This design was run with a modified .lib file in place of the original IHP SG13G2 PDK's. Gate delays, capacitances and power were changed (see the excerpt below), so these are not the results of the original IHP SG13G2. The PDK's .lef, .gds and wire RC files are unchanged.

$ cat src/rtl/mem_bus_pkg.sv
// Shared encodings for the data-memory arbiter.
package mem_bus_pkg;

  typedef enum logic [1:0] {
    S_IDLE,
    S_ISSUE,
    S_WAIT,
    S_DONE
  } arb_state_e;

  typedef enum logic {
    OP_RD,
    OP_WR
  } mem_op_e;

  localparam int LOADER_PORT = 0;
  localparam int CPU_PORT    = 1;

endpackage

$ cat src/rtl/arb_pick.sv
// One-hot winner select from the eligible vector.
// MEM_ARB_RR_EN: round-robin search from i_ptr; otherwise lowest index wins.
module arb_pick #(
  parameter int NUM_REQ = 2,
  parameter int PTR_W   = 1
) (
  input  logic [NUM_REQ-1:0] i_elig,
`ifdef MEM_ARB_RR_EN
  input  logic [PTR_W-1:0]   i_ptr,
`endif
  output logic [NUM_REQ-1:0] o_gnt
);

`ifdef MEM_ARB_RR_EN
  logic w_found;
  int   w_idx;

  always_comb begin
    o_gnt   = '0;
    w_found = 1'b0;
    w_idx   = 0;
    for (int k = 0; k < NUM_REQ; k++) begin
      w_idx = (int'(i_ptr) + k) % NUM_REQ;
      if (!w_found && i_elig[w_idx]) begin
        o_gnt[w_idx] = 1'b1;
        w_found      = 1'b1;
      end
    end
  end
`else
  // isolate the lowest set bit
  assign o_gnt = i_elig & (~i_elig + NUM_REQ'(1));
`endif

endmodule

$ cat src/rtl/mem_arbiter.sv
// Sequences NUM_REQ requesters onto the byte-wide memory handshake.
// MEM_ARB_RR_EN selects round-robin arbitration instead of fixed priority.
module mem_arbiter
  import mem_bus_pkg::*;
#(
  parameter int NUM_REQ = 2,
  parameter int ADDR_W  = 32,
  parameter int TIMEOUT = 64
) (
  input  logic                    clk,
  input  logic                    rst_n,
  input  logic                    boot_done,
  input  logic [NUM_REQ-1:0]      req_rd,
  input  logic [NUM_REQ-1:0]      req_wr,
  input  logic [NUM_REQ*ADDR_W-1:0] req_addr,
  input  logic [NUM_REQ*8-1:0]    req_wdata,
  output logic [NUM_REQ-1:0]      req_done,
  output logic [NUM_REQ-1:0]      req_err,
  output logic [7:0]              rdata,
  output logic [NUM_REQ-1:0]      grant,
  output logic [ADDR_W-1:0]       mem_addr,
  output logic [7:0]              mem_data_in,
  input  logic [7:0]              mem_data_out,
  output logic                    mem_read_en,
  output logic                    mem_write_en,
  input  logic                    mem_ready
);

  localparam int CNT_W = $clog2(TIMEOUT);
  localparam int PTR_W = $clog2(NUM_REQ);

  arb_state_e          r_state;
  mem_op_e             r_op;
  logic [CNT_W-1:0]    r_cnt;
  logic [NUM_REQ-1:0]  r_grant;
  logic [NUM_REQ-1:0]  r_done;
  logic [NUM_REQ-1:0]  r_err;
  logic [7:0]          r_rdata;
  logic [ADDR_W-1:0]   r_addr;
  logic [7:0]          r_wdata;
  logic                r_rd_en;
  logic                r_wr_en;

  logic [NUM_REQ-1:0]  w_mask;
  logic [NUM_REQ-1:0]  w_elig;
  logic [NUM_REQ-1:0]  w_gnt;
  logic [ADDR_W-1:0]   w_sel_addr;
  logic [7:0]          w_sel_data;
  logic                w_sel_wr;

  always_comb begin
    w_mask              = '0;
    w_mask[LOADER_PORT] = 1'b1;
    if (boot_done) w_mask = '1;
  end

  assign w_elig = (req_rd | req_wr) & w_mask;

`ifdef MEM_ARB_RR_EN
  logic [PTR_W-1:0] r_ptr;
  logic [PTR_W-1:0] w_win_idx;
  logic [PTR_W-1:0] w_ptr_nxt;

  always_comb begin
    w_win_idx = '0;
    for (int i = 0; i < NUM_REQ; i++)
      if (w_gnt[i]) w_win_idx = PTR_W'(i);
  end

  assign w_ptr_nxt = (w_win_idx == PTR_W'(NUM_REQ-1)) ?
                     '0 : w_win_idx + 1'b1;

  arb_pick #(.NUM_REQ(NUM_REQ), .PTR_W(PTR_W)) u_pick (
    .i_elig (w_elig),
    .i_ptr  (r_ptr),
    .o_gnt  (w_gnt)
  );
`else
  arb_pick #(.NUM_REQ(NUM_REQ), .PTR_W(PTR_W)) u_pick (
    .i_elig (w_elig),
    .o_gnt  (w_gnt)
  );
`endif

  always_comb begin
    w_sel_addr = '0;
    w_sel_data = '0;
    w_sel_wr   = 1'b0;
    for (int i = 0; i < NUM_REQ; i++) begin
      if (w_gnt[i]) begin
        w_sel_addr = req_addr[i*ADDR_W +: ADDR_W];
        w_sel_data = req_wdata[i*8 +: 8];
        w_sel_wr   = req_wr[i];
      end
    end
  end

  always_ff @(posedge clk or negedge rst_n) begin
    if (!rst_n) begin
      r_state <= S_IDLE;
      r_op    <= OP_RD;
      r_cnt   <= '0;
      r_grant <= '0;
      r_done  <= '0;
      r_err   <= '0;
      r_rdata <= '0;
      r_addr  <= '0;
      r_wdata <= '0;
      r_rd_en <= 1'b0;
      r_wr_en <= 1'b0;
`ifdef MEM_ARB_RR_EN
      r_ptr   <= '0;
`endif
    end else begin
      r_done <= '0;
      r_err  <= '0;
      unique case (r_state)
        S_IDLE: begin
          if (|w_gnt) begin
            r_grant <= w_gnt;
            r_addr  <= w_sel_addr;
            r_wdata <= w_sel_data;
            r_op    <= w_sel_wr ? OP_WR : OP_RD;
            r_state <= S_ISSUE;
`ifdef MEM_ARB_RR_EN
            r_ptr   <= w_ptr_nxt;
`endif
          end
        end
        S_ISSUE: begin
          r_rd_en <= (r_op == OP_RD);
          r_wr_en <= (r_op == OP_WR);
          r_cnt   <= '0;
          r_state <= S_WAIT;
        end
        S_WAIT: begin
          if (mem_ready) begin
            if (r_op == OP_RD) r_rdata <= mem_data_out;
            r_rd_en <= 1'b0;
            r_wr_en <= 1'b0;
            r_done  <= r_grant;
            r_state <= S_DONE;
          end else if (r_cnt == CNT_W'(TIMEOUT-1)) begin
            r_rd_en <= 1'b0;
            r_wr_en <= 1'b0;
            r_err   <= r_grant;
            r_grant <= '0;
            r_state <= S_IDLE;
          end else begin
            r_cnt <= r_cnt + 1'b1;
          end
        end
        S_DONE: begin
          r_grant <= '0;
          r_state <= S_IDLE;
        end
        default: r_state <= S_IDLE;
      endcase
    end
  end

  assign grant        = r_grant;
  assign req_done     = r_done;
  assign req_err      = r_err;
  assign rdata        = r_rdata;
  assign mem_addr     = r_addr;
  assign mem_data_in  = r_wdata;
  assign mem_read_en  = r_rd_en;
  assign mem_write_en = r_wr_en;

endmodule

$ cat config.mk
export PLATFORM = ihp-sg13g2
export DESIGN_NAME = mem_arbiter
export DESIGN_NICKNAME = d
export VERILOG_FILES = /design/src/rtl/mem_bus_pkg.sv /design/src/rtl/arb_pick.sv /design/src/rtl/mem_arbiter.sv
export SDC_FILE = /design/constraint.sdc
export NUM_CORES = 1
export LEC_CHECK = 0
export BUFFER_PORTS_ARGS = -buffer_cell sg13g2_buf_2
export CAP_MARGIN = 10
export CORE_UTILIZATION = 45
export CTS_CLUSTER_DIAMETER = 80
export DETAILED_ROUTE_END_ITERATION = 12
export LIB_FILES = /design/modified/sg13g2_stdcell_typ_1p20V_25C.lib
export PLACE_DENSITY = 0.79
export SYNTH_ARGS = -nofsm -noshare
export SYNTH_HDL_FRONTEND = slang
export SYNTH_SLANG_ARGS = --single-unit
$ cat constraint.sdc
create_clock -name clk -period 1.5 [get_ports clk]
set_input_delay 0 -clock clk [delete_from_list [all_inputs] [get_ports clk]]
set_output_delay 0 -clock clk [all_outputs]
set_load 0.02 [all_outputs]
$ cat ihp-sg13g2_excerpts/config.mk
# From ihp-sg13g2/config.mk (excerpt)
# A value set with ?= is a default, which the design's own settings replace.
export DONT_USE_CELLS += \
sg13g2_lgcp_1 \
sg13g2_sighold \
sg13g2_slgcp_1 \
sg13g2_dfrbp_2
export CORE_MARGIN ?= 17.5
export PLACE_DENSITY ?= 0.65
export MIN_ROUTING_LAYER    ?= Metal2
export MAX_ROUTING_LAYER    ?= Metal5
$ cat ihp-sg13g2_excerpts/tech.lef
# From ihp-sg13g2/lef/sg13g2_tech.lef (excerpt)
LAYER Metal1
  TYPE ROUTING ;
  DIRECTION HORIZONTAL ;
  PITCH 0.42 ;
  WIDTH 0.16 ;
END Metal1
LAYER Metal2
  TYPE ROUTING ;
  DIRECTION VERTICAL ;
  PITCH 0.48 ;
  WIDTH 0.20 ;
END Metal2
LAYER Metal3
  TYPE ROUTING ;
  DIRECTION HORIZONTAL ;
  PITCH 0.42 ;
  WIDTH 0.20 ;
END Metal3
LAYER Metal4
  TYPE ROUTING ;
  DIRECTION VERTICAL ;
  PITCH 0.48 ;
  WIDTH 0.20 ;
END Metal4
LAYER Metal5
  TYPE ROUTING ;
  DIRECTION HORIZONTAL ;
  PITCH 0.42 ;
  WIDTH 0.20 ;
END Metal5
# From ihp-sg13g2/lef/sg13g2_stdcell.lef (excerpt)
SITE CoreSite
  CLASS CORE ;
  SIZE 0.48 BY 3.78 ;
END CoreSite
$ cat ihp-sg13g2_excerpts/setRC.tcl
# From ihp-sg13g2/setRC.tcl (excerpt)
# kohm/um and pF/um, for estimates until the routed wires are extracted.
set_layer_rc -layer Metal2 -resistance 2.53519E-03 -capacitance 1.69121E-04
set_layer_rc -layer Metal3 -resistance 1.54329E-03 -capacitance 1.82832E-04
set_layer_rc -layer Metal4 -resistance 6.31424E-04 -capacitance 1.66454E-04
set_layer_rc -layer Metal5 -resistance 6.84051E-04 -capacitance 8.57431E-05
set_wire_rc -signal -resistance 2.07259E-03 -capacitance 1.73072E-04
set_wire_rc -clock -resistance 2.48603E-03 -capacitance 1.44812E-04
$ cat ihp-sg13g2_excerpts/modified/cells.lib
/* modified .lib (not the original values) */
/* An excerpt, not the whole library; the values are the modified ones that the flow read. Cells:
   for some kinds of gate, the type with the most instances after synthesis of run 1. It also covers
   part of the worst setup path after synthesis of run 1. Delay tables are given for some arcs of
   that path, cut to the rows and columns near its slews and loads. Of an arc's conditions, only
   those that set its delay on the path are kept. The other tables are samples, cut to their first
   index points. Everything else is left out. */
/* /design/modified/sg13g2_stdcell_typ_1p20V_25C.lib (modified) */
library (sg13g2_stdcell_typ_1p20V_25C) {
  delay_model : table_lookup;
  capacitive_load_unit (1,pf);
  leakage_power_unit : "1pW";
  time_unit : "1ns";
  voltage_unit : "1V";
  nom_voltage : 1.2;
  power_lut_template (POWER_7x7ds1) {
    variable_1 : input_transition_time;
    variable_2 : total_output_net_capacitance;
  }
  lu_table_template (TIMING_DELAY_7x7ds1) {
    variable_1 : input_net_transition;
    variable_2 : total_output_net_capacitance;
  }
  power_lut_template (passive_POWER_7x1ds1) {
    variable_1 : input_transition_time;
  }
  cell (sg13g2_a21o_1) {
    area : 12.7008;
    pin (X) {
      direction : "output";
      function : "((A1*A2)+B1)";
      max_capacitance : 0.3;
      timing () {
        related_pin : "B1";
        timing_sense : positive_unate;
        timing_type : combinational;
        when : "(A1 * !A2)";
        cell_fall (TIMING_DELAY_7x7ds1) {
          index_1 ("0.0186, 0.0966, 0.174");
          index_2 ("0.001, 0.0234");
          values ( \
            "0.119886, 0.205821", \
            "0.162992, 0.249422", \
            "0.19439, 0.28284" \
          );
        }
      }
    }
    pin (A1) {
      direction : "input";
      capacitance : 0.00307087;
      rise_capacitance : 0.00306228;
      fall_capacitance : 0.00307946;
    }
    pin (A2) {
      direction : "input";
      capacitance : 0.00317229;
      rise_capacitance : 0.00322207;
      fall_capacitance : 0.00312251;
    }
    pin (B1) {
      direction : "input";
      capacitance : 0.00297374;
      rise_capacitance : 0.00304643;
      fall_capacitance : 0.00290106;
    }
  }
  cell (sg13g2_a22oi_1) {
    area : 10.8486;
    cell_leakage_power : 336.053;
    pin (Y) {
      direction : "output";
      function : "!((A1*A2)+(B1*B2))";
      max_capacitance : 0.3;
      internal_power () {
        related_pin : "B2";
        rise_power (POWER_7x7ds1) {
          index_1 ("0.0186, 0.0966");
          index_2 ("0.001, 0.0234");
          values ( \
            "0.00521139, 0.00570349", \
            "0.0046781, 0.00524812" \
          );
        }
      }
    }
    pin (A1) {
      direction : "input";
      capacitance : 0.00350708;
      rise_capacitance : 0.00348104;
      fall_capacitance : 0.00353311;
    }
    pin (A2) {
      direction : "input";
      capacitance : 0.00349813;
      rise_capacitance : 0.00355618;
      fall_capacitance : 0.00344009;
    }
    pin (B1) {
      direction : "input";
      capacitance : 0.00343279;
      rise_capacitance : 0.00358781;
      fall_capacitance : 0.00327779;
    }
    pin (B2) {
      direction : "input";
      capacitance : 0.00340739;
      rise_capacitance : 0.00347903;
      fall_capacitance : 0.00333576;
    }
  }
  cell (sg13g2_and2_1) {
    area : 9.072;
    cell_leakage_power : 367.419;
    pin (X) {
      direction : "output";
      function : "(A*B)";
      max_capacitance : 0.3;
      timing () {
        related_pin : "A";
        timing_sense : positive_unate;
        timing_type : combinational;
        cell_rise (TIMING_DELAY_7x7ds1) {
          index_1 ("0.0186, 0.0966, 0.174");
          index_2 ("0.001, 0.0234, 0.039");
          values ( \
            "0.126628, 0.258007, 0.341479", \
            "0.188111, 0.321348, 0.404676", \
            "0.228457, 0.363272, 0.447032" \
          );
        }
      }
    }
    pin (A) {
      direction : "input";
      capacitance : 0.00246628;
      rise_capacitance : 0.00246804;
      fall_capacitance : 0.00246452;
    }
    pin (B) {
      direction : "input";
      capacitance : 0.00246004;
      rise_capacitance : 0.00251181;
      fall_capacitance : 0.00240826;
    }
  }
  cell (sg13g2_buf_8) {
    area : 23.5872;
    cell_leakage_power : 2001.87;
    pin (X) {
      direction : "output";
      function : "A";
      max_capacitance : 2.4;
      timing () {
        related_pin : "A";
        timing_sense : positive_unate;
        timing_type : combinational;
        cell_fall (TIMING_DELAY_7x7ds1) {
          index_1 ("0.0186, 0.0966, 0.174");
          index_2 ("0.001, 0.1872");
          values ( \
            "0.115365, 0.235309", \
            "0.183362, 0.30552", \
            "0.228635, 0.354753" \
          );
        }
      }
    }
    pin (A) {
      direction : "input";
      capacitance : 0.00848012;
      rise_capacitance : 0.00862176;
      fall_capacitance : 0.00833849;
    }
  }
  cell (sg13g2_dfrbpq_1) {
    area : 48.9888;
    cell_leakage_power : 1066.98;
    pin (Q) {
      direction : "output";
      function : "IQ";
      max_capacitance : 0.3;
      timing () {
        related_pin : "CLK";
        timing_sense : non_unate;
        timing_type : rising_edge;
        cell_fall (TIMING_DELAY_7x7ds1) {
          index_1 ("0.0186, 0.0966");
          index_2 ("0.001, 0.0234");
          values ( \
            "0.240685, 0.326224", \
            "0.299355, 0.385091" \
          );
        }
      }
    }
    pin (CLK) {
      direction : "input";
      capacitance : 0.00299125;
      rise_capacitance : 0.0032069;
      fall_capacitance : 0.00273967;
      internal_power () {
        rise_power (passive_POWER_7x1ds1) {
          index_1 ("0.0186, 0.0966");
          values ( \
            "0.0160179, 0.0154577" \
          );
        }
      }
    }
    pin (D) {
      direction : "input";
      capacitance : 0.00153319;
      rise_capacitance : 0.00152229;
      fall_capacitance : 0.0015441;
    }
    pin (RESET_B) {
      direction : "input";
      capacitance : 0.00549359;
      rise_capacitance : 0.00550432;
      fall_capacitance : 0.00548465;
    }
    ff (IQ,IQN) {
      clear : "RESET_B'";
      clocked_on : "CLK";
      next_state : "D";
    }
  }
  cell (sg13g2_inv_1) {
    area : 5.4432;
    cell_leakage_power : 102.065;
    pin (Y) {
      direction : "output";
      function : "!(A)";
      max_capacitance : 0.3;
      timing () {
        related_pin : "A";
        timing_sense : negative_unate;
        timing_type : combinational;
        cell_rise (TIMING_DELAY_7x7ds1) {
          index_1 ("0.0186, 0.0966");
          index_2 ("0.001, 0.0234, 0.039");
          values ( \
            "0.037839, 0.15621, 0.235772", \
            "0.0732935, 0.234377, 0.317109" \
          );
        }
      }
    }
    pin (A) {
      direction : "input";
      capacitance : 0.00301082;
      rise_capacitance : 0.00306516;
      fall_capacitance : 0.0029565;
    }
  }
  cell (sg13g2_mux2_1) {
    area : 18.144;
    cell_leakage_power : 406.459;
    pin (X) {
      direction : "output";
      function : "(!S*A0)+(S*A1)";
      max_capacitance : 0.3;
      timing () {
        related_pin : "A0";
        timing_sense : positive_unate;
        timing_type : combinational;
        cell_rise (TIMING_DELAY_7x7ds1) {
          index_1 ("0.0186, 0.0966, 0.174");
          index_2 ("0.001, 0.0234");
          values ( \
            "0.0956479, 0.181146", \
            "0.138643, 0.224544", \
            "0.167901, 0.254883" \
          );
        }
      }
    }
    pin (A0) {
      direction : "input";
      capacitance : 0.00316983;
      rise_capacitance : 0.00321823;
      fall_capacitance : 0.00312141;
    }
    pin (A1) {
      direction : "input";
      capacitance : 0.00328846;
      rise_capacitance : 0.00333667;
      fall_capacitance : 0.00324024;
    }
    pin (S) {
      direction : "input";
      capacitance : 0.00575735;
      rise_capacitance : 0.00581011;
      fall_capacitance : 0.00570459;
    }
  }
  cell (sg13g2_nand2_1) {
    area : 7.2576;
    cell_leakage_power : 134.868;
    pin (Y) {
      direction : "output";
      function : "!(A*B)";
      max_capacitance : 0.3;
      timing () {
        related_pin : "B";
        timing_sense : negative_unate;
        timing_type : combinational;
        cell_rise (TIMING_DELAY_7x7ds1) {
          index_1 ("0.0186, 0.0966");
          index_2 ("0.001, 0.0234");
          values ( \
            "0.0312453, 0.10648", \
            "0.0616392, 0.157498" \
          );
        }
      }
    }
    pin (A) {
      direction : "input";
      capacitance : 0.00294365;
      rise_capacitance : 0.00298619;
      fall_capacitance : 0.0029011;
    }
    pin (B) {
      direction : "input";
      capacitance : 0.00303768;
      rise_capacitance : 0.00315795;
      fall_capacitance : 0.0029174;
    }
  }
  cell (sg13g2_nor2_1) {
    area : 7.2576;
    cell_leakage_power : 179.115;
    pin (Y) {
      direction : "output";
      function : "!(A+B)";
      max_capacitance : 0.3;
      timing () {
        related_pin : "A";
        timing_sense : negative_unate;
        timing_type : combinational;
        cell_rise (TIMING_DELAY_7x7ds1) {
          index_1 ("0.0186, 0.0966");
          index_2 ("0.001, 0.0234, 0.039");
          values ( \
            "0.0738283, 0.304334, 0.462345", \
            "0.115475, 0.35911, 0.517653" \
          );
        }
      }
    }
    pin (A) {
      direction : "input";
      capacitance : 0.00291905;
      rise_capacitance : 0.00289169;
      fall_capacitance : 0.00294641;
    }
    pin (B) {
      direction : "input";
      capacitance : 0.0028023;
      rise_capacitance : 0.00287306;
      fall_capacitance : 0.00273153;
    }
  }
  cell (sg13g2_o21ai_1) {
    area : 9.072;
    cell_leakage_power : 234.284;
    pin (Y) {
      direction : "output";
      function : "!((A1+A2)*B1)";
      max_capacitance : 0.3;
      timing () {
        related_pin : "B1";
        timing_sense : negative_unate;
        timing_type : combinational;
        when : "(!A1 * A2)";
        cell_fall (TIMING_DELAY_7x7ds1) {
          index_1 ("0.0186, 0.0966");
          index_2 ("0.001, 0.0234");
          values ( \
            "0.0457987, 0.188132", \
            "0.0769781, 0.247358" \
          );
        }
      }
      internal_power () {
        related_pin : "B1";
        rise_power (POWER_7x7ds1) {
          index_1 ("0.0186, 0.0966");
          index_2 ("0.001, 0.0234");
          values ( \
            "0.00265826, 0.00346437", \
            "0.00241752, 0.00309389" \
          );
        }
      }
    }
    pin (A1) {
      direction : "input";
      capacitance : 0.00428187;
      rise_capacitance : 0.00439951;
      fall_capacitance : 0.00416423;
    }
    pin (A2) {
      direction : "input";
      capacitance : 0.00424256;
      rise_capacitance : 0.00447998;
      fall_capacitance : 0.00400515;
    }
    pin (B1) {
      direction : "input";
      capacitance : 0.00407623;
      rise_capacitance : 0.00419052;
      fall_capacitance : 0.00396194;
    }
  }
  cell (sg13g2_or2_2) {
    area : 10.8864;
    cell_leakage_power : 304.295;
    pin (X) {
      direction : "output";
      function : "(A+B)";
      max_capacitance : 0.6;
      timing () {
        related_pin : "A";
        timing_sense : positive_unate;
        timing_type : combinational;
        cell_fall (TIMING_DELAY_7x7ds1) {
          index_1 ("0.0186, 0.0966");
          index_2 ("0.001, 0.0468");
          values ( \
            "0.203762, 0.33634", \
            "0.25557, 0.389031" \
          );
        }
      }
    }
    pin (A) {
      direction : "input";
      capacitance : 0.00230872;
      rise_capacitance : 0.00229771;
      fall_capacitance : 0.00231975;
    }
    pin (B) {
      direction : "input";
      capacitance : 0.00214661;
      rise_capacitance : 0.00219587;
      fall_capacitance : 0.00209735;
    }
  }
}
(results with the modified .lib)
; ---- After elaboration in Yosys (flattened, before gate mapping)
; Cells that the tools add are included.
[word_totals]
reg_bits = 65
input_bits = 96
output_inout_bits = 56
wordCells = 64
[op_classes]
n_addsub = 2
n_eq_ne = 9
n_mux = 27
n_bitwise = 5
reduce_logical = 10
[op_table]
columns = operator, count
row1 = 2-to-1 mux 32 bit, 2
row2 = 2-to-1 mux 2 bit, 11
row3 = 2-to-1 mux 8 bit, 2
row4 = 2-to-1 mux 6 bit, 2
row5 = case mux 6 bit (2 select lines), 1
row6 = "!= test 2 bit, second input constant", 4
row7 = case mux 2 bit (4 select lines), 1
row8 = "adder 6 x 1 -> 6 bit, second input constant", 1
row9 = "== test 6 bit, second input constant", 1
row10 = case mux 2 bit (3 select lines), 1
row11 = AND reduction 2 bit, 3
row12 = AND reduction 3 bit, 2
row13 = 2-to-1 mux 1 bit, 5
row14 = bitwise AND 2 bit, 2
row15 = "== test 2 bit, second input constant", 2
row16 = case mux 1 bit (2 select lines), 2
row17 = AND reduction 4 bit, 1
row18 = "!= test 3 bit, second input constant", 1
row19 = nonzero test 3 bit, 1
row20 = "adder 2 x 1 -> 2 bit, second input constant", 1
row21 = "== test 2 x 1 -> 1 bit, second input constant", 1
row22 = logical NOT 2 bit, 1
row23 = inverter 2 bit, 1
row24 = OR 2 bit, 1
row25 = other kinds (3), 3

; ---- Longest topological paths before layout
; Gate-level depths: netlist of run 1.
[depth]
depth_word = 8
depth_mapped = 7
mapped_depth_nobuf = 4

; ---- Hierarchy
; Synthesis of run 1 repeated with hierarchy kept, for this count alone.
[unflattened]
cells_unflattened = 290
area_unflattened_um2 = 5539.6
[by_module_without_submodules]
columns = module, instances, cells_per_inst, area_each_um2, seq_area_each_um2
row1 = mem_arbiter, 1, 288, 5519.6, 3184.3
row2 = arb_pick, 1, 2, 20.0, 0.0

; ---- Worst setup path before layout of run 1
; No wires, ideal clock.
[synth_timing]
kind = reg2reg
startpoint = reg r_state[1]
endpoint = reg r_addr[0] (netlist: mem_addr[0])
setup_ns = 0.230
t_arrival_ns = 1.297
required_time_ns = 1.270
slack_ns = -0.028
path_stages_with_launch = 8
n_path_buf = 3
period_less_slack_ns = 1.528
path_cell_list = dfrbpq_1 or2_2 buf_4 a21o_1 buf_8 buf_8 nand2_1 o21ai_1
[synth_via]
elab_chain_len = 2
[synth_lines]
columns = item, line_no
row1 = "start, declared", mem_arbiter.sv:32  ; arb_state_e r_state;
row2 = "start signal, assigned", mem_arbiter.sv:100  ; r_state <= S_IDLE;
row3 = "start signal, assigned", mem_arbiter.sv:124  ; r_state <= S_ISSUE;
row4 = "start signal, assigned", mem_arbiter.sv:134  ; r_state <= S_WAIT;
row5 = logical NOT 2 bit, mem_arbiter.sv:117  ; unique case (r_state)
row6 = AND reduction 2 bit (no line), --
row7 = "end signal, assigned", mem_arbiter.sv:121  ; r_addr <= w_sel_addr;
row8 = "end, declared", mem_arbiter.sv:39  ; logic [ADDR_W-1:0] r_addr;
; No other way between the ends.
; A chain may end at the register's enable or synchronous reset.

; ---- Worst setup path in the final report of run 1
[layout_timing]
startpoint = reg r_state[0]
endpoint = reg r_addr[5] (netlist: mem_addr[5])
; Same word-level chain as after synthesis.

; ---- Use of the excerpt's cells after synthesis of run 1
[synth_cell_usage]
columns = cell_type, count, area_um2
row1 = dfrbpq_1, 65, 3184.3
row2 = nand2_1, 50, 362.9
row3 = o21ai_1, 46, 417.3
row4 = a22oi_1, 40, 433.9
row5 = and2_1, 40, 362.9
row6 = nor2_1, 15, 108.9
row7 = buf_8, 10, 235.9
row8 = mux2_1, 9, 163.3
row9 = inv_1, 6, 32.7
row10 = or2_2, 2, 21.8
row11 = a21o_1, 1, 12.7
row12 = types not in the excerpt (16), 60, 642.3
row13 = total, 344, 5978.8

; ---- Slew, load and delay along the worst setup path after synthesis of run 1
; No wires, ideal clock.
[synth_launch]
kind = reg2reg
launch_clk_at_ns = 0.0000
[synth_arcs]
columns = cell_type, pins, edge_in_out, input_slew_ns, fanout, output_load_pF, arc_delay_ns
row1 = dfrbpq_1, CLK->Q, rise->fall, 0.0000, 4, 0.0096, 0.2594
row2 = or2_2, A->X, fall->fall, 0.0610, 1, 0.0035, 0.2392
row3 = buf_4, A->X, fall->fall, 0.0580, 8, 0.0201, 0.1733
row4 = a21o_1, B1->X, fall->fall, 0.0576, 1, 0.0083, 0.1697
row5 = buf_8, A->X, fall->fall, 0.0590, 4, 0.0334, 0.1716
row6 = buf_8, A->X, fall->fall, 0.0536, 10, 0.0292, 0.1641
row7 = nand2_1, B->Y, fall->rise, 0.0505, 1, 0.0042, 0.0556
row8 = o21ai_1, B1->Y, rise->fall, 0.0556, 1, 0.0015, 0.0644
[synth_path_end]
t_arrival_ns = 1.2973
required_time_ns = 1.2697
slack_ns = -0.0276

(results with the modified .lib)
==> results of run 1 <==
cells in the mapped netlist, types with 2 or more instances:
cell and count:
buf_4 10, nand3_1 2, a22oi_1 40, and3_1 2, nor2b_1 4, mux2_1 9, o21ai_1 46, buf_8 10
a21oi_1 13, nand2_1 50, and2_1 40, dfrbpq_1 65, nor2_1 15, nand2b_1 6, a221oi_1 3, inv_1 6
buf_1 6, nor3_1 6, or2_2 2, nor4_1 2
sequential cells by signal, indices dropped and copies added (netlist names):
register,cells
grant,2
mem_addr,32
mem_data_in,8
mem_read_en,1
mem_write_en,1
r_cnt,6
r_op,1
r_state,2
rdata,8
req_done,2
req_err,2
timing repair:
item,CTS,global route
setup endpoints to repair,54,61
endpoints found under the hold margin,55,0
hold buffers,93,0
gates cloned,0,0
gates resized for setup,40,46
pin swaps,10,36
setup buffers,4,9
logic make-up after synthesis:
family / count (synthesis)
simple gates: 133
compound gates: 103
flops: 65
buf+inv: 34
mux: 9
power by group:
group          internal [mW]  total, mW  switching [mW]
Sequential              4.85       5.17           0.322
Combinational           2.55       4.18            1.63
Clock                   1.40       1.94           0.543
Total                   8.79       11.3            2.50
worst max path at each step:
stage / startpoint / end / cells past startpoint
after floorplan: r_state[1]$_DFFE_PN0P_ / mem_addr[0]$_DFFE_PN0P_ / 7
after global placement: req_rd[1] / mem_addr[6]$_DFFE_PN0P_ / 7
after detailed placement: r_state[0]$_DFFE_PN0P_ / mem_addr[19]$_DFFE_PN0P_ / 5
after CTS: r_state[0]$_DFFE_PN0P_ / mem_addr[15]$_DFFE_PN0P_ / 5
after global routing: r_state[1]$_DFFE_PN0P_ / mem_addr[0]$_DFFE_PN0P_ / 5
final: r_state[0]$_DFFE_PN0P_ / mem_addr[5]$_DFFE_PN0P_ / 5
metal layers:
metal	vias up	share of wire	track usage
Metal5	-	0	0
Metal1	1917	-	-
Metal4	0	0.065	0.01432
Metal3	162	0.36	0.1397
Metal2	1814	0.57	0.3151
cell type report:
| type | count | share of cell area |
|---|---|---|
| clock buffers | 17 | 0.03770 |
| inverters | 7 | 0.005061 |
| repair buffers | 329 | 0.3997 |
| multi-input cells | 245 | 0.2428 |
| clock inverters | 15 | 0.007853 |
| flip-flops and latches | 65 | 0.3070 |
metrics by stage:
stage	instances	utilization	TNS [ns]	power, mW	hold WS, ns
6_report	678	0.7992	-1.813	11.29	0.08689
5_1_grt	678	0.7992	-5.897	11.67	0.07614
4_1_cts	669	0.7768	-2.003	10.89	0.003942
3_5_place_dp	540	0.6028	-3.723	8.310	0.3021
3_3_place_gp	540	0.6028	-0.8865	8.219	0.2986
2_1_floorplan	344	-	-1.103	6.890	0.1513
critical path: stages, from the launching register on:
cell      delay, ns
dfrbpq_2       0.34
or2_2          0.30
a21o_2         0.34
buf_8          0.24
nand2_2        0.05
o21ai_1        0.10
==> impl_metrics.json, run 1 <==
{
  "total_leakage_power_nw": 721.5,
  "grt_max_degree": 17,
  "drt-pass1-iter-count": 4,
  "clock_tree_from_tritoncts": "done",
  "dr_total_vias": 3893,
  "grt_setup_unrepaired": "yes",
  "total_drc_errors_in_the_routed_layout": 0,
  "critical_path_sink_type": "flip-flop",
  "design.final.nets": 761,
  "grt_first_pass_wirelength_um": 27530,
  "worstSkewPairLatency_ns": 0.68,
  "max_clock_freq_mhz": 632.2,
  "syn_to_final_growth_pct": 73.85,
  "ffs_latches_synth": 65,
  "grt_pass1_vias": 3792,
  "ff_latch_area_um2": 3192,
  "maxSlewViolCount": 0,
  "wire_per_inst_um": 28.42,
  "power_density_of_the_placed_cells_nw_per_um2": 1086,
  "hold_start": "req_rd[0]",
  "actual_slew_at_the_worst_max_slew_pin_ns": 0.3540,
  "vias_per_cell": 5.742,
  "gp_congestion": 0.5832,
  "yosys.area_share.xor_xnor": 0,
  "worst_ir_drop_vdd_uv": 18240,
  "yosys.area_share.simple": 0.1875,
  "synthMuxAreaShare": 0.02731,
  "buffer_ports.inserted": 151,
  "cts-htree-levels": 4,
  "netlist.top_cell.by_area": "dfrbpq_1",
  "worst_slack_ns": -0.08179,
  "multiInputGateArea_um2": 2524,
  "synth_area_per_cell_um2": 17.38,
  "terminus_of_the_critical_flop_to_flop_path": "mem_addr[5]$_DFFE_PN0P_",
  "synth.top_cell.area_share": 0.5326,
  "required_ns": 1.97,
  "yosysWarnings": 1,
  "worstSetupStartpointType": "flip-flop",
  "hold-path-endpoint": "grant[0]$_DFFE_PN0P_",
  "worst_r2r_path_depth": 5,
  "clock_skew_ns": 0.008134,
  "well_tap_count": 0,
  "cts_buffers": 17,
  "failed_checks": "fanout limit, setup timing",
  "dp_worst_setup_slack_ns": -0.1431,
  "drt-total-wl_um": 19270,
  "detailed_place.area_um2": 7842,
  "die_area_um2": 22580,
  "ys.flop_type": "dfrbpq_1",
  "globalRoute.totalOverflow": 0,
  "row_count": 30,
  "final_layout_size_suffix_gt1_frac": 0.4012,
  "synthDistinctLibCells": 27,
  "synth_compound_gate_area_share": 0.1715,
  "maxCapViolCount": 0,
  "reg2reg_from": "r_state[0]$_DFFE_PN0P_",
  "max_slew_headroom": 0.8588,
  "core-area_um2": 13010,
  "drt-initial-drc-count": 249,
  "wl_metal3_um": 6958,
  "antenna_cells": 0,
  "timing_worst_setup_path_type": "flip-flop to flip-flop",
  "worst_setup_hold_path_clk_slew_ns": 0.08,
  "max-clock-path-buffers": 2,
  "start_util": 0.4597,
  "finalSetupViolCount": 51,
  "grt.total_usage": 0.1117,
  "clock_sink_count": 65,
  "drtAntennaViolNets": 0,
  "hp-class": "input port to flip-flop",
  "die_w_um": 150.3,
  "post_synth_inst_count": 344,
  "worst_hold_path_stage_count": 5,
  "total_of_fill_cells_in_the_finished_design": 477,
  "antenna_found_initial": 0,
  "r2r_slack_ns": -0.08,
  "metal4_length_um": 1247,
  "pin_count": 152,
  "synth_comb_area_leader": "simple AND/OR/NAND/NOR gates",
  "layout_common_cells": "159 x buf_2, 93 x dlygate4sd3_1, 61 x dfrbpq_1",
  "final.period_utilization": 1.055,
  "layout_commonest_cell": "buf_2",
  "drv_fanout": 1,
  "clock_tree.root_cell": "buf_4",
  "routed_length_on_metal2_um": 11060,
  "dp_hpwl_um": 12260,
  "post_synth_instance_area_um2": 5980,
  "status": "finished with violations",
  "post_route_cell_area_um2": 10400,
  "fin_crit_ns": 1.582,
  "critical_path_peak_fanout": 8,
  "synth-seq-area-share": 0.5326,
  "area_contributors_post_synth": "dfrbpq_1 53%, a22oi_1 7.3%, o21ai_1 7.0%",
  "mappedNetlistNets": 440,
  "die_y_um": 150.3,
  "final_hold_viol_count": 0,
  "crit_arrival_ns": 2.05
}
Power figures use the tool's default switching activity.
==> run 2: changes to the inputs <==
--- a/config.mk
+++ b/config.mk
@@ -12,6 +12,7 @@
 export DETAILED_ROUTE_END_ITERATION = 12
 export LIB_FILES = /design/modified/sg13g2_stdcell_typ_1p20V_25C.lib
 export PLACE_DENSITY = 0.79
+export SETUP_SLACK_MARGIN = 0.5
 export SYNTH_ARGS = -nofsm -noshare
 export SYNTH_HDL_FRONTEND = slang
 export SYNTH_SLANG_ARGS = --single-unit
(results with the modified .lib)
==> run 2 against run 1 <==
Compared with the run above:
- the run still ends with fanout limit, setup timing unresolved
- via count grew 16%
- total power is 17% higher
- core utilization grew 8.0 points
- global-route usage is 2.6 points higher
- clock-buffer cell count did not move
- final cell count rose by 9.6%
- largest cell class unchanged
- highest routed layer unchanged
==> impl_metrics.json, run 2 (synthesis results as in run 1) <==
{
  "final_hold_viol_count": 0,
  "grt_setup_unrepaired": "yes",
  "clock_tree_from_tritoncts": "done",
  "reg2reg_from": "r_state[0]$_DFFE_PN0P_",
  "totalPowerFinal_mw": 13.20,
  "failed_checks": "fanout limit, setup timing",
  "well_tap_count": 0,
  "globalRoute.totalOverflow": 0,
  "drt-total-wl_um": 24010,
  "r2r_slack_ns": -0.17,
  "vias_per_cell": 6.101,
  "grt_first_pass_wirelength_um": 33730,
  "die_area_um2": 22580,
  "worst_ir_drop_vdd_uv": 23460,
  "die_y_um": 150.3,
  "die_w_um": 150.3,
  "number_of_flip_flops_under_the_largest_register_name": 32,
  "maxCapViolCount": 0,
  "dp_hpwl_um": 12250,
  "status": "finished with violations",
  "fin_crit_ns": 1.672,
  "hold_start": "req_rd[1]",
  "actual_slew_at_the_worst_max_slew_pin_ns": 0.4252,
  "design.final.nets": 826,
  "drt-pass1-iter-count": 4,
  "clock_skew_ns": 0.01072,
  "worst_path_dominant_cell_family": "compound AO/OA/AOI/OAI gates",
  "required_ns": 1.97,
  "antenna_cells": 0,
  "worst_hold_path_stage_count": 5,
  "drt-initial-drc-count": 427,
  "drtAntennaViolNets": 0,
  "clock_sink_count": 65,
  "gp_congestion": 0.5784,
  "grt_pass1_vias": 4273,
  "layout_commonest_cell": "buf_1",
  "cp_cell_sequence": "or2_2 -> a21o_2 -> buf_2 -> nand2_1 -> o21ai_1",
  "clock_tree.root_cell": "buf_4",
  "hold-path-endpoint": "r_op$_DFFE_PN0P_",
  "syn_to_final_growth_pct": 91.29,
  "total_leakage_power_nw": 670.0,
  "cts-htree-levels": 4,
  "drv_fanout": 1,
  "core-area_um2": 13010,
  "dp_worst_setup_slack_ns": -0.1674,
  "pin_count": 152,
  "hp-class": "input port to flip-flop",
  "finalSetupViolCount": 53,
  "total_drc_errors_in_the_routed_layout": 0,
  "slowest_delay_ns": 0.34,
  "crit_arrival_ns": 2.14,
  "critical_path_sink_type": "flip-flop",
  "hold_ws_ns": 0.05047,
  "wire_per_inst_um": 32.31,
  "terminus_of_the_critical_flop_to_flop_path": "mem_addr[22]$_DFFE_PN0P_",
  "max_clock_freq_mhz": 598.0,
  "grt_max_degree": 17,
  "worst_setup_hold_path_clk_slew_ns": 0.08,
  "critPathSlowestCell": "dfrbpq_2",
  "dr_total_vias": 4533,
  "start_util": 0.4597,
  "worstSetupStartpointType": "flip-flop",
  "power_density_of_the_placed_cells_nw_per_um2": 1154,
  "grt.total_usage": 0.1382,
  "layout_common_cells": "115 x buf_1, 110 x buf_2, 95 x dlygate4sd3_1",
  "worstSkewPairLatency_ns": 0.68,
  "row_count": 30,
  "worstPathBufferInverterCount": 1,
  "cts_buffers": 17,
  "maxSlewViolCount": 0,
  "antenna_found_initial": 0,
  "timing_worst_setup_path_type": "flip-flop to flip-flop",
  "worst_r2r_path_depth": 5,
  "worst_slack_ns": -0.1723,
  "critical_path_peak_fanout": 8,
  "final.period_utilization": 1.115,
  "max-clock-path-buffers": 2,
  "buffer_ports.inserted": 151,
  "max_slew_headroom": 0.8304,
  "final_layout_size_suffix_gt1_frac": 0.4213
}
run 2: repair_timing:
action	CTS	global route
hold endpoints to repair	55	0
gates cloned	0	0
pin swaps	33	10
hold buffers	95	0
setup buffers	49	26
resized for setup	161	15
endpoints found under the setup margin	121	121
run 2: final cells by class:
type                            instances  area, um2
Multi-Input combinational cell        245       2506
Sequential cell                        65       3295
Timing Repair Buffer                  394       5111
Clock inverter                         15      81.65
Clock buffer                           17      391.9
Inverter                                7      54.43
Fill cell                             348       1569
run 2: metrics by stage:
stage               utilization  cells  area, um2  setup TNS (ns)
floorplan                     -    344       6020          -1.253
global placement         0.5894    541       7668          -1.417
detailed placement       0.5894    541       7668          -4.563
CTS                      0.8605    717      11190          -1.275
global route             0.8794    743      11440          -7.923
finish                   0.8794    743      11440          -3.426
run 2: report_power, final:
group          switching, mW  internal, mW
Sequential             0.409          5.03
Clock                  0.592          1.40
Combinational           1.92          3.85
run 2: worst max-delay path by stage:
stage	start	endpoint	slack [ns]	cells past startpoint
finish	r_state[0]$_DFFE_PN0P_	mem_addr[22]$_DFFE_PN0P_	-0.17	5
global route	r_state[1]$_DFFE_PN0P_	mem_addr[13]$_DFFE_PN0P_	-0.23	5
CTS	r_state[0]$_DFFE_PN0P_	mem_addr[23]$_DFFE_PN0P_	-0.07	4
detailed placement	r_state[0]$_DFFE_PN0P_	mem_addr[23]$_DFFE_PN0P_	-0.17	5
global placement	r_state[0]$_DFFE_PN0P_	mem_addr[14]$_DFFE_PN0P_	-0.08	5
floorplan	r_state[1]$_DFFE_PN0P_	mem_addr[0]$_DFFE_PN0P_	-0.03	7
run 2: metal layers:
metal   vias up  global-route usage  wire, um
Metal1     2039                   -         -
Metal5        -                   0         0
Metal2     2193              0.3888     12970
Metal3      301              0.1744      8830
Metal4        0             0.01678      2209
run 2: worst register-to-register path: cells and delay by family (launching register included):
family / cells / stage delay, ns
AOI/OAI and AO/OA: 2 / 0.47
buffers and inverters: 1 / 0.28
and+or+nand+nor: 2 / 0.37
DFF: 1 / 0.34
==> run 3: changes to the inputs <==
--- a/config.mk
+++ b/config.mk
@@ -5,13 +5,13 @@
 export SDC_FILE = /design/constraint.sdc
 export NUM_CORES = 1
 export LEC_CHECK = 0
-export BUFFER_PORTS_ARGS = -buffer_cell sg13g2_buf_2
+export BUFFER_PORTS_ARGS = -buffer_cell sg13g2_buf_1
 export CAP_MARGIN = 10
-export CORE_UTILIZATION = 45
+export CORE_UTILIZATION = 53
 export CTS_CLUSTER_DIAMETER = 80
 export DETAILED_ROUTE_END_ITERATION = 12
 export LIB_FILES = /design/modified/sg13g2_stdcell_typ_1p20V_25C.lib
-export PLACE_DENSITY = 0.79
+export PLACE_DENSITY = 0.88
 export SETUP_SLACK_MARGIN = 0.5
 export SYNTH_ARGS = -nofsm -noshare
 export SYNTH_HDL_FRONTEND = slang
==> constraint.sdc (replaced) <==
create_clock -name clk -period 1.95 [get_ports clk]
set_input_delay 0 -clock clk [delete_from_list [all_inputs] [get_ports clk]]
set_output_delay 0 -clock clk [all_outputs]
set_load 0.02 [all_outputs]
(results with the modified .lib)
==> run 3 against run 2 <==
Compared with the run above:
- setup slack better by 0.36 ns
- via count up 3.6%
- largest power group is now sequential cells
- worst hold slack better by 0.018 ns
- critical endpoint is now grant[1]$_DFFE_PN0P_
- global-route usage up 0.55 points
- the flow finishes with violations (fanout limit)
- die area down 12%
- largest cell class unchanged
- register-to-register slack better by 0.36 ns
- total power down 36%
- clock power down 23%
==> impl_metrics.json, run 3 (synthesis results as in run 1) <==
{
  "row_count": 27,
  "required_ns": 2.36,
  "die_y_um": 141.2,
  "clock_sink_count": 65,
  "grt.total_usage": 0.1436,
  "drv_fanout": 1,
  "final_layout_size_suffix_gt1_frac": 0.1567,
  "hp-class": "input port to flip-flop",
  "failed_checks": "fanout limit",
  "max-clock-path-buffers": 2,
  "worstSetupStartpointType": "flip-flop",
  "grt_first_pass_wirelength_um": 31040,
  "drt-total-wl_um": 24710,
  "setup-tns-final_ns": 0,
  "dp_hpwl_um": 12120,
  "fin_crit_ns": 1.763,
  "wl_metal3_um": 8341,
  "critical_path_peak_fanout": 5,
  "slowest_delay_ns": 0.37,
  "total_drc_errors_in_the_routed_layout": 0,
  "crit_arrival_ns": 2.18,
  "maxCapViolCount": 0,
  "max_slew_headroom": 0.8064,
  "final_hold_viol_count": 0,
  "power_density_of_the_placed_cells_nw_per_um2": 853.5,
  "layout_commonest_cell": "buf_1",
  "maxSlewViolCount": 0,
  "clock_tree.root_cell": "buf_4",
  "drtAntennaViolNets": 0,
  "max_clock_freq_mhz": 567.1,
  "routed_length_on_metal2_um": 12090,
  "timing_worst_setup_path_type": "flip-flop to flip-flop",
  "cts_buffers": 17,
  "detailed_place.area_um2": 7185,
  "final.period_utilization": 0.9043,
  "drt-pass1-iter-count": 4,
  "gp_congestion": 0.5811,
  "clock_tree_from_tritoncts": "done",
  "grt_setup_unrepaired": "yes",
  "grt_pass1_vias": 4039,
  "vias_per_cell": 6.873,
  "critPathSlowestCell": "nor2b_1",
  "post_route_cell_area_um2": 9834,
  "clock_skew_ns": 0.01120,
  "worst_setup_hold_path_clk_slew_ns": 0.08,
  "die_w_um": 141.2,
  "cts-htree-levels": 4,
  "design.final.nets": 766,
  "metal4_length_um": 4245,
  "pin_count": 152,
  "die_area_um2": 19940,
  "syn_to_final_growth_pct": 64.44,
  "core-area_um2": 10780,
  "total_leakage_power_nw": 465.6,
  "worstSkewPairLatency_ns": 0.68,
  "status": "finished with violations",
  "number_of_flip_flops_under_the_largest_register_name": 32,
  "antenna_found_initial": 0,
  "wire_per_inst_um": 36.18,
  "worst_ir_drop_vdd_uv": 12790,
  "actual_slew_at_the_worst_max_slew_pin_ns": 0.4853,
  "dr_total_vias": 4694,
  "finalSetupViolCount": 0,
  "layout_common_cells": "209 x buf_1, 94 x dlygate4sd3_1, 57 x dfrbpq_1",
  "critical_path_sink_type": "flip-flop",
  "globalRoute.totalOverflow": 0,
  "start_util": 0.5549,
  "grt_max_degree": 17,
  "drt-initial-drc-count": 602,
  "cp_cell_sequence": "buf_8 -> nor2b_1 -> nand2_1 -> nand2b_1 -> o21ai_1",
  "antenna_cells": 0,
  "well_tap_count": 0,
  "buffer_ports.inserted": 151
}
## run 3: final timing paths
check                                           start                    endpoint  slack [ns]  cells after the start
max in group asynchronous                       rst_n     mem_addr[3]$_DFFE_PN0P_        1.27                      2
setup / recovery               r_state[0]$_DFFE_PN0P_        grant[1]$_DFFE_PN0P_        0.19                      5
setup reg to reg               r_state[0]$_DFFE_PN0P_        grant[1]$_DFFE_PN0P_        0.19                      5
hold / removal                              req_rd[1]            r_op$_DFFE_PN0P_        0.07                      5
min in group asynchronous                       rst_n    mem_addr[27]$_DFFE_PN0P_        0.27                      2
hold reg to reg            mem_data_in[4]$_DFFE_PN0P_  mem_data_in[4]$_DFFE_PN0P_        0.48                      2
## run 3: where the power goes
part	total, mW	internal [mW]	switching, mW
sequential	4.01	3.73	0.276
combinational	2.84	1.49	1.35
clock	1.54	1.07	0.470
## run 3: final cells by class
cell class	instances	area [um2]
clock inverter	15	81.65
inverter	7	54.43
clock buffer	17	391.9
multi-input combinational	245	2506
fill	224	943.5
sequential	65	3199
timing repair buffer	334	3602
## run 3: routing by layer
metal	up-vias	global-route usage	share of wire
Metal1	1925	-	-
Metal4	9	0.02659	0.17
Metal3	510	0.1731	0.34
Metal2	2250	0.4069	0.49
Metal5	-	0	0.0015
## run 3: metrics by stage
stage	hold slack (ns)	cells	utilization	total power, mW	worst slack, ns
final	0.06864	683	0.9125	8.393	0.1866
after global routing	0.06452	683	0.9125	8.616	0.09543
after CTS	0.03201	665	0.8786	7.803	0.3741
after detailed placement	0.2962	527	0.6667	5.885	-0.02976
after global placement	0.2938	527	0.6667	5.802	0.1571
after floorplan	0.1513	344	-	5.300	0.4224
## run 3: timing repair
action / in CTS / in global routing
endpoints found under the hold margin: 53 / 0
hold buffers: 94 / 0
gates cloned: 0 / 0
setup buffers: 12 / 18
pin swaps: 10 / 22
resized for setup: 47 / 41
setup endpoints to repair: 63 / 64
## run 3: worst max-delay path, delay by kind of cell (launching register included)
family / cells / cell delay [ns]
buf+inv: 1 / 0.17
simple gates: 3 / 0.85
flops: 1 / 0.34
compound gates: 1 / 0.13
